$ cat src/rtl/ifetch_unit_pkg.sv
// Shared fetch-side types and constants for the QUAD.nibble core.
package ifetch_unit_pkg;
    typedef logic [15:0] addr_t;
    typedef logic [15:0] word_t;

    localparam addr_t RESET_PC = 16'h0400;

    typedef enum logic {FETCH, FLUSH} fetch_state_e;
endpackage

$ cat src/rtl/ifetch_unit_if.sv
// Program-memory, redirect and instruction-delivery signals of the fetch unit.
interface ifetch_unit_if #(
    parameter int ADDR_W = 16,
    parameter int DATA_W = 16
);
    logic              imem_req;
    logic [ADDR_W-1:0] imem_addr;
    logic              imem_gnt;
    logic              imem_rvalid;
    logic [DATA_W-1:0] imem_rdata;
    logic              redirect_valid;
    logic [ADDR_W-1:0] redirect_pc;
    logic              instr_valid;
    logic              instr_ready;
    logic [DATA_W-1:0] instr_data;
    logic [ADDR_W-1:0] instr_pc;

    modport master (
        output imem_req, imem_addr, instr_valid, instr_data, instr_pc,
        input  imem_gnt, imem_rvalid, imem_rdata, redirect_valid, redirect_pc, instr_ready
    );

    modport slave (
        input  imem_req, imem_addr, instr_valid, instr_data, instr_pc,
        output imem_gnt, imem_rvalid, imem_rdata, redirect_valid, redirect_pc, instr_ready
    );
endinterface

$ cat src/rtl/ifetch_unit_queue.sv
// Prefetch FIFO holding {word, pc} pairs; head is read straight from registered storage.
module ifetch_queue #(
    parameter int W     = 32,
    parameter int DEPTH = 2,
    parameter int CW    = $clog2(DEPTH) + 1
) (
    input  logic          clk,
    input  logic          resetn,
    input  logic          push,
    input  logic          pop,
    input  logic          flush,
    input  logic [W-1:0]  din,
    output logic [W-1:0]  dout,
    output logic          full,
    output logic          empty,
    output logic [CW-1:0] count
);
    localparam int PW = $clog2(DEPTH);
    localparam logic [CW-1:0] DEPTH_C = CW'(DEPTH);

    logic [DEPTH-1:0][W-1:0] mem;
    logic [PW-1:0]           wr_ptr, rd_ptr;
    logic                    push_ok, pop_ok;

    assign full    = (count == DEPTH_C);
    assign empty   = (count == '0);
    assign push_ok = push & ~full;
    assign pop_ok  = pop & ~empty;
    assign dout    = mem[rd_ptr];

    always_ff @(posedge clk) begin
        if (!resetn) begin
            mem    <= '0;
            wr_ptr <= '0;
            rd_ptr <= '0;
            count  <= '0;
        end else if (flush) begin
            wr_ptr <= '0;
            rd_ptr <= '0;
            count  <= '0;
        end else begin
            if (push_ok) begin
                mem[wr_ptr] <= din;
                wr_ptr      <= wr_ptr + 1'b1;
            end
            if (pop_ok) rd_ptr <= rd_ptr + 1'b1;
            count <= count + CW'(push_ok) - CW'(pop_ok);
        end
    end
endmodule

$ cat src/rtl/ifetch_unit.sv
// Fetch front-end: fetch PC, read credits, stale-response dropping and prefetch queue.
module ifetch_unit #(
    parameter int                ADDR_W   = 16,
    parameter int                DATA_W   = 16,
    parameter int                DEPTH    = 2,
    parameter logic [ADDR_W-1:0] RESET_PC = ifetch_unit_pkg::RESET_PC
) (
    input logic           clk,
    input logic           resetn,
    ifetch_unit_if.master bus
);
    import ifetch_unit_pkg::*;

    localparam int CW = $clog2(DEPTH) + 1;
    localparam logic [CW:0] DEPTH_X = (CW+1)'(DEPTH);

    fetch_state_e              state_q, state_d;
    logic [ADDR_W-1:0]         fetch_pc_q, fetch_pc_d, rsp_pc_q, rsp_pc_d;
    logic [CW-1:0]             outst_q, outst_d, drop_q, drop_d, count;
    logic                      push, pop, flush, full, empty, rv_ok, issue, credit;
    logic [DATA_W+ADDR_W-1:0]  head, hold_q;

    // A same-cycle pop frees its slot so ready held high sustains one word per cycle.
    assign pop    = bus.instr_valid & bus.instr_ready;
    assign credit = ({1'b0, count} + {1'b0, outst_q} - {{CW{1'b0}}, pop}) < DEPTH_X;
    assign bus.imem_req  = resetn & (state_q == FETCH) & ~bus.redirect_valid & credit;
    assign bus.imem_addr = fetch_pc_q;
    assign issue = bus.imem_req & bus.imem_gnt;
    assign rv_ok = bus.imem_rvalid & ((state_q == FETCH) ? (outst_q != '0) : (drop_q != '0));

    always_comb begin
        state_d    = state_q;
        fetch_pc_d = fetch_pc_q;
        rsp_pc_d   = rsp_pc_q;
        outst_d    = outst_q;
        drop_d     = drop_q;
        push       = 1'b0;
        flush      = 1'b0;
        if (bus.redirect_valid) begin
            flush      = 1'b1;
            fetch_pc_d = bus.redirect_pc;
            rsp_pc_d   = bus.redirect_pc;
            outst_d    = '0;
            drop_d     = ((state_q == FETCH) ? outst_q : drop_q) - CW'(rv_ok);
            state_d    = (drop_d == '0) ? FETCH : FLUSH;
        end else begin
            case (state_q)
                FETCH: begin
                    push    = rv_ok;
                    outst_d = outst_q + CW'(issue) - CW'(rv_ok);
                    if (issue) fetch_pc_d = fetch_pc_q + 1'b1;
                    if (rv_ok) rsp_pc_d   = rsp_pc_q + 1'b1;
                end
                FLUSH: begin
                    if (rv_ok) begin
                        drop_d = drop_q - 1'b1;
                        if (drop_q == CW'(1)) state_d = FETCH;
                    end
                end
            endcase
        end
    end

    always_ff @(posedge clk) begin
        if (!resetn) begin
            state_q    <= FETCH;
            fetch_pc_q <= RESET_PC;
            rsp_pc_q   <= RESET_PC;
            outst_q    <= '0;
            drop_q     <= '0;
            hold_q     <= '0;
        end else begin
            state_q    <= state_d;
            fetch_pc_q <= fetch_pc_d;
            rsp_pc_q   <= rsp_pc_d;
            outst_q    <= outst_d;
            drop_q     <= drop_d;
            if (!empty) hold_q <= head;
        end
    end

    ifetch_queue #(.W(DATA_W + ADDR_W), .DEPTH(DEPTH), .CW(CW)) u_queue (
        .clk    (clk),
        .resetn (resetn),
        .push   (push),
        .pop    (pop),
        .flush  (flush),
        .din    ({bus.imem_rdata, rsp_pc_q}),
        .dout   (head),
        .full   (full),
        .empty  (empty),
        .count  (count)
    );

    // An empty queue keeps showing the last head rather than stale storage.
    assign bus.instr_valid = ~empty;
    assign {bus.instr_data, bus.instr_pc} = empty ? hold_q : head;

    a_rv_orphan: assert property (@(posedge clk) disable iff (!resetn)
        !(bus.imem_rvalid && state_q == FETCH && outst_q == '0));
    a_push_full: assert property (@(posedge clk) disable iff (!resetn) !(push && full));
endmodule

$ cat src/flat_wrapper.sv
// flat-port wrapper written by rule: the top's interface ports become plain ports
module ifetch_unit_flat import ifetch_unit_pkg::*;
#(
    parameter int                ADDR_W   = 16,
    parameter int                DATA_W   = 16,
    parameter int                DEPTH    = 2,
    parameter logic [ADDR_W-1:0] RESET_PC = ifetch_unit_pkg::RESET_PC
)
  (clk, resetn, bus_imem_req, bus_imem_addr, bus_instr_valid, bus_instr_data, bus_instr_pc, bus_imem_gnt, bus_imem_rvalid, bus_imem_rdata, bus_redirect_valid, bus_redirect_pc, bus_instr_ready);
  ifetch_unit_if #(.ADDR_W(ADDR_W), .DATA_W(DATA_W)) bus_i ();
  input logic clk;
  input logic resetn;
  output wire logic [$bits(bus_i.imem_req)-1:0] bus_imem_req;
  output wire logic [$bits(bus_i.imem_addr)-1:0] bus_imem_addr;
  output wire logic [$bits(bus_i.instr_valid)-1:0] bus_instr_valid;
  output wire logic [$bits(bus_i.instr_data)-1:0] bus_instr_data;
  output wire logic [$bits(bus_i.instr_pc)-1:0] bus_instr_pc;
  input wire logic [$bits(bus_i.imem_gnt)-1:0] bus_imem_gnt;
  input wire logic [$bits(bus_i.imem_rvalid)-1:0] bus_imem_rvalid;
  input wire logic [$bits(bus_i.imem_rdata)-1:0] bus_imem_rdata;
  input wire logic [$bits(bus_i.redirect_valid)-1:0] bus_redirect_valid;
  input wire logic [$bits(bus_i.redirect_pc)-1:0] bus_redirect_pc;
  input wire logic [$bits(bus_i.instr_ready)-1:0] bus_instr_ready;
  assign bus_imem_req = bus_i.imem_req;
  assign bus_imem_addr = bus_i.imem_addr;
  assign bus_instr_valid = bus_i.instr_valid;
  assign bus_instr_data = bus_i.instr_data;
  assign bus_instr_pc = bus_i.instr_pc;
  assign bus_i.imem_gnt = bus_imem_gnt;
  assign bus_i.imem_rvalid = bus_imem_rvalid;
  assign bus_i.imem_rdata = bus_imem_rdata;
  assign bus_i.redirect_valid = bus_redirect_valid;
  assign bus_i.redirect_pc = bus_redirect_pc;
  assign bus_i.instr_ready = bus_instr_ready;
  ifetch_unit #(.ADDR_W(ADDR_W), .DATA_W(DATA_W), .DEPTH(DEPTH), .RESET_PC(RESET_PC)) u_core (.clk(clk), .resetn(resetn), .bus(bus_i));
endmodule
$ cat config.mk
export PLATFORM = ihp-sg13g2
export DESIGN_NAME = ifetch_unit_flat
export DESIGN_NICKNAME = d
export VERILOG_FILES = /design/src/rtl/ifetch_unit_pkg.sv /design/src/rtl/ifetch_unit_if.sv /design/src/rtl/ifetch_unit_queue.sv /design/src/rtl/ifetch_unit.sv /design/src/flat_wrapper.sv
export SDC_FILE = /design/constraint.sdc
export NUM_CORES = 1
export LEC_CHECK = 0
export BUFFER_PORTS_ARGS = -buffer_cell sg13g2_buf_2
export CAP_MARGIN = 15
export CORE_MARGIN = 24
export CORE_UTILIZATION = 50
export CTS_CLUSTER_DIAMETER = 60
export DETAILED_ROUTE_END_ITERATION = 10
export PLACE_DENSITY_LB_ADDON = 0.05
export SLEW_MARGIN = 20
export SYNTH_ARGS = -nofsm -noshare
export SYNTH_HDL_FRONTEND = slang
export SYNTH_SLANG_ARGS = --single-unit
$ cat constraint.sdc
create_clock -name clk -period 2.7 [get_ports clk]
set_input_delay 0 -clock clk [delete_from_list [all_inputs] [get_ports clk]]
set_output_delay 0 -clock clk [all_outputs]
set_load 0.01 [all_outputs]
Word-level counts from Yosys, hierarchy flattened

Index checks and enable logic that the tools add are counted.

$add $sub $neg: 12
Magnitude comparators: 4
Eq/ne operators: 3
Muxes and demuxes: 25
Bitwise operators: 14
Reduce and logical (&&, ||, !) cells: 14

Operator list:

| kind                  | number |
|---|---|
| $mux 32               | 4 |
| $mux 16               | 6 |
| $bwmux 64             | 1 |
| $add 16x1->16 const B | 2 |
| $demux 32 s1          | 1 |
| $reduce_bool 2->1     | 5 |
| $mux 1                | 9 |
| $and 1x1->1           | 8 |
| $mux 2                | 4 |
| $reduce_and 2->1      | 4 |
| $not 1->1             | 6 |
| $sub 2x1->2           | 3 |
| $add 2x1->2           | 2 |
| $logic_not 2->1       | 2 |
| $lt 1x2->1 const B    | 2 |
| $reduce_or 2->1       | 2 |
| $add 2x2->3           | 1 |
| $lt 3x2->1 const B    | 1 |
| $sub 3x1->3           | 1 |
| $add 1x1->1 const B   | 2 |
| $eq 2x1->1 const B    | 1 |
| $eq 2x2->1 const B    | 1 |
| $ne 2x2->1 const B    | 1 |
| $sub 2x1->2 const B   | 1 |
| other kinds (2)       | 2 |

Register bits after elaboration: 137
Input port bits: 38

Depth between registers and ports, before layout

Word-level depth: 10
Mapped depth: 10
Depth with buffers taken out: 5

Cells and area by module

Synthesis repeated with hierarchy kept, for this count alone.

Cells, all modules: 698
Area total of the unflattened synthesis: 13361.1 µm²

Modules (own cells, without submodules):

| module       | instances | cells an instance | area each (µm²) |
|---|---|---|---|
| ifetch_unit  | 1         | 389               | 6789.3 |
| ifetch_queue | 1         | 309               | 6571.8 |

Worst setup path before layout

OpenSTA, ideal clock, no wires.

Path type: register to register
From: register u_core.state_q
To: register u_core.u_queue.mem[26] (netlist bit)
Library setup time: 0.124 ns
Arrival time: 1.080 ns
Required time: 2.576 ns
Setup slack: 1.496 ns
Cell stages (with the launch flop): 11
Path buffers: 5
Period minus slack after synthesis: 1.204 ns
Path through: dfrbpq_1 > buf_8 > nand2b_1 > buf_4 > nor4_2 > buf_4 > nor2b_2 > buf_8 > buf_8 > nand2_1 > a21oi_2

Word-level cells in the longest chain between the ends: 6

RTL lines:

| what                                  | RTL line                | source |
|---|---|---|
| from (decl)                           | ifetch_unit.sv:17       | `fetch_state_e state_q, state_d;` |
| from (signal assigned)                | ifetch_unit.sv:73       | `state_q <= state_d;` |
| $mux 1                                | ifetch_unit.sv:29       | `assign rv_ok = bus.imem_rvalid & ((state_q == FETCH) ? (outst_q != '0) : (drop_q != '0));` |
| $and 1x1->1                           | ifetch_unit.sv:29       |  |
| $mux 1 (*)                            | ifetch_unit.sv:47       | `case (state_q)` |
| $mux 1 (*)                            | ifetch_unit.sv:39       | `if (bus.redirect_valid) begin` |
| $and 1x1->1 (*)                       | ifetch_unit_queue.sv:27 | `assign push_ok = push & ~full;` |
| $reduce_and 2->1 (no source line) (*) | -                       |  |
| to (signal, indexed assignment)       | ifetch_unit_queue.sv:43 | `mem[wr_ptr] <= din;` |
| to (decl)                             | ifetch_unit_queue.sv:21 | `logic [DEPTH-1:0][W-1:0] mem;` |

Mark *: on every way between the ends. The rest lies on a longest branch, timed or not.
A chain may end at the register's enable or synchronous reset.

Worst setup path after layout

From: register u_core.state_q
To: register u_core.u_queue.mem[13] (netlist bit)

The elaborated chain is that of the path after synthesis.

==> summary.md <==
| Metric | Value |
|---|---|
| Gpl congestion | 0.529 |
| Via-to-Cell Ratio | 5.35 |
| Synth warnings | 1 |
| Tmin final | 1.69 ns |
| CTS Buf Count | 49 |
| Register area share after synthesis | 50.8% |
| Largest area contributor in the netlist | dfrbpq_1 |
| Vias in the first global route | 6456 |
| GRT overflow | 0 |
| Post-Syn Area | 13200 µm² |
| Top cells by area, synth | dfrbpq_1 (51%), a21oi_1 (8.4%), nand2_1 (4.9%) |
| DR pass1 iterations | 4 |
| Standby leakage power | 644 nW |
| #FFs+latches synth | about 140 |
| Residual DRC | 0 |
| Pin count of the biggest net entering global routing | 17 |
| Syn Inst Count | between 800 and 900 |
| H-tree Lvls | 5 |
| Avg Cell Area, Syn | 16.0 µm² |
| Worst Path Buf+Inv | 3 |
| Crit. End Element | register |
| Chip Height | 211 µm |
| CP Data Required Time | between 2 and 3 ns |
| Crit path DAT | a little under 2 ns |
| Post-route setup slack | 1.01 ns |
| CTS tree | done |
| Unrepaired setup endpoints after global routing | false |
| Switching share of power | 16.2% |
| Clock buffer depth | 3 |
| Starting Density | 51.3% |
| Worst setup path start | u_core.state_q |
| Clock network fraction of total power | 44.9% |
| Crit-path cells | nand2b_1 -> nor4_2 -> nor2b_2 -> buf_1 -> buf_1 -> buf_1 -> nand2b_1 -> a21oi_2 |
| TAP cells | 0 |
| Initial antenna violation count | 0 |
| Yosys cell types | 35 |
| Share of cells above drive strength 1 | 15.9% |
| Max Cap Viol | 0 |
| Area Growth Syn to Fin | 28.4% |
| CTS Hold Bufs | 36 |
| Violated checks | fanout limit |
| Crit-path max cell delay | roughly 0.24 ns |
| Core Box Area | 25800 µm² |
| Clock Tree Root | buf_8 |
| Max-fanout violation count | 1 |
| Routed wire length | 25.4 mm |
| CP max FO | 8 |
| Crit Path Category | register to register |
| Total power density per cell area | around 330 nW/µm² |
| CP startpoint kind | register |
| Nets | 1179 |
| P_int | between 4 and 5 mW |
| Pre-CTS worst setup slack | 1.04 ns |
| Routed Antenna Nets | 0 |
| CP max-delay cell | nor2b_2 |
| Post-synth top area share | 50.8% |
| Fin crit share | 62.5% |
| Final hold vios | 0 |
| Switching power | around 0.90 mW |
| Crit path top cell by count | buf_1 |
| Clock Skews | 0.00694 ns |
| Reg power frac | 50.8% |
| FP Rows | 42 |
| Gate power share | around 4.2% |
| VDD IR max | 0.00416 V |
| Critical path's top delay family | simple AND/OR/NAND/NOR gates |
| CP Depth | 8 |
| Post-CTS setup buffers | 0 |
| Pins Over Slew Limit | 0 |
| Hold Slack | between 0.05 and 0.06 ns |
| Vias | 6141 |
| GRT Total Usage | 7.77% |
| CTS Sinks | 137 |
| Most frequent cells in the layout | dfrbpq_1 (137), tiehi (137), a21oi_1 (122) |
| Clock transition at the registers of the reported paths | 0.03 ns |
| Worst r2r src | u_core.state_q |
| Count of input and output buffers | 87 |
| Final setup vio count | 0 |
| Skew-Pair Late Insertion Delay | ~0.37 ns |
| DP Wirelength | 19.4 mm |
| Filler cells | roughly 1300 |
| Hold Crit Class | input pin to register |
| Status | complete, but fails checks |
| Post-CTS Resized | 0 |
| Inserted Diodes | 0 |
| Setup TNS | 0 ns |
| Global-route wire length before repair | 40.7 mm |
| Max Freq | 592 MHz |
| Die area | 44300 µm² |
| 1st-iter DRT viols | 288 |
| Hold Crit Depth | 4 |
| I/O Pins | 88 |
| Hold wc startpoint | bus_imem_rvalid |
| Die width | 211 µm |
| R2R cell count | 8 |
| Slew HR | 82.4% |
| Wire length per cell | 22.2 µm |
| Worst Max-Slew Pin Slew | 0.442 ns |
## final timing paths
check | slack [ns] | endpoint
worst max-delay path | 1.01 | u_core.u_queue.mem[13]
worst min-delay path | 0.05 | u_core.outst_q[1]
worst max register to register | 1.01 | u_core.u_queue.mem[13]
worst min register to register | 0.30 | u_core.u_queue.mem[56]
## flip-flops by register name, indices dropped and copies added, names as in the netlist
name,flops
u_core.rsp_pc_q,16
u_core.state_q,1
u_core.drop_q,2
u_core.u_queue.rd_ptr,1
u_core.hold_q,32
u_core.outst_q,2
u_core.bus.imem_addr,16
u_core.u_queue.count,2
u_core.u_queue.wr_ptr,1
u_core.u_queue.mem,64
## cell type report
cell class                 count  area [µm²]  area share, %
clock buffer                  49        1500           8.87
clock inverter                 9        49.0          0.289
inverter                      14        76.2          0.449
multi-input combinational    598        5660           33.3
sequential                   137        6710           39.6
tie                          137         994           5.86
timing repair buffer         204        1970           11.6
## cell families (layout without fill, tap and decap cells)
group	count (synthesis)	in the layout	synth area share [%]
buffers and inverters	87	276	6.29
flip-flops	137	137	50.8
AO/OA/AOI/OAI	201	201	14.5
other	1	137	0.0550
XOR/XNOR	19	19	2.09
multiplexers	4	4	0.550
AND/OR/NAND/NOR	374	374	25.7
## worst min-delay path: stages
cell      delay, ns
buf_2          0.06
nand2b_1       0.13
o21ai_1        0.09
a21oi_1        0.07
## per-stage QoR
| step | utilization, % | power (mW) | cell area, µm² | cells |
|---|---|---|---|---|
| after global placement | 57.5 | 3.05 | 14800 | 1054 |
| after global routing | 65.8 | 5.74 | 17000 | 1148 |
| after CTS | 65.8 | 5.59 | 17000 | 1148 |
| after floorplan | - | 2.98 | 14200 | 959 |
| final | 65.8 | 5.57 | 17000 | 1148 |
| after detailed placement | 57.5 | 3.05 | 14800 | 1054 |
## power by group through the flow
stage | logic (mW) | clock network (mW) | registers, mW
floorplan | 0.145 | 0 | 2.84
global route | 0.265 | 2.64 | 2.83
finish | 0.236 | 2.50 | 2.83
CTS | 0.235 | 2.53 | 2.83
global placement | 0.202 | 0 | 2.85
detailed placement | 0.202 | 0 | 2.85
## cell usage after synthesis
| master | count |
|---|---|
| dfrbpq_1 | 137 |
| a21oi_1 | 122 |
| nand2_1 | 89 |
| o21ai_1 | 57 |
| nand3_1 | 44 |
| nor2b_1 | 43 |
| buf_1 | 41 |
| nand2b_1 | 41 |
| and2_1 | 40 |
| nand2_2 | 30 |
| nor2_1 | 27 |
| buf_2 | 18 |
| inv_1 | 14 |
| nor3_1 | 14 |
| xor2_1 | 14 |
| nand4_1 | 13 |
| a21oi_2 | 10 |
| buf_8 | 10 |
| nor4_1 | 7 |
| a22oi_1 | 6 |
| and3_1 | 5 |
| and4_1 | 5 |
| or2_1 | 5 |
| xnor2_1 | 5 |
| a221oi_1 | 4 |
| buf_4 | 4 |
| mux2_1 | 4 |
| nor4_2 | 3 |
| or4_1 | 3 |
| a21o_1 | 2 |
| nand3b_1 | 2 |
| nor2_2 | 1 |
| nor2b_2 | 1 |
| or3_1 | 1 |
| tiehi | 1 |
## layer usage
metal	vias to the layer above	GRT usage, %	routed length, µm
Metal3	79	13.1	11900
Metal2	2663	18.5	13000
Metal5	-	0	15
Metal1	3397	-	-
Metal4	2	0.0786	499
(Power assumes the default switching activity.)
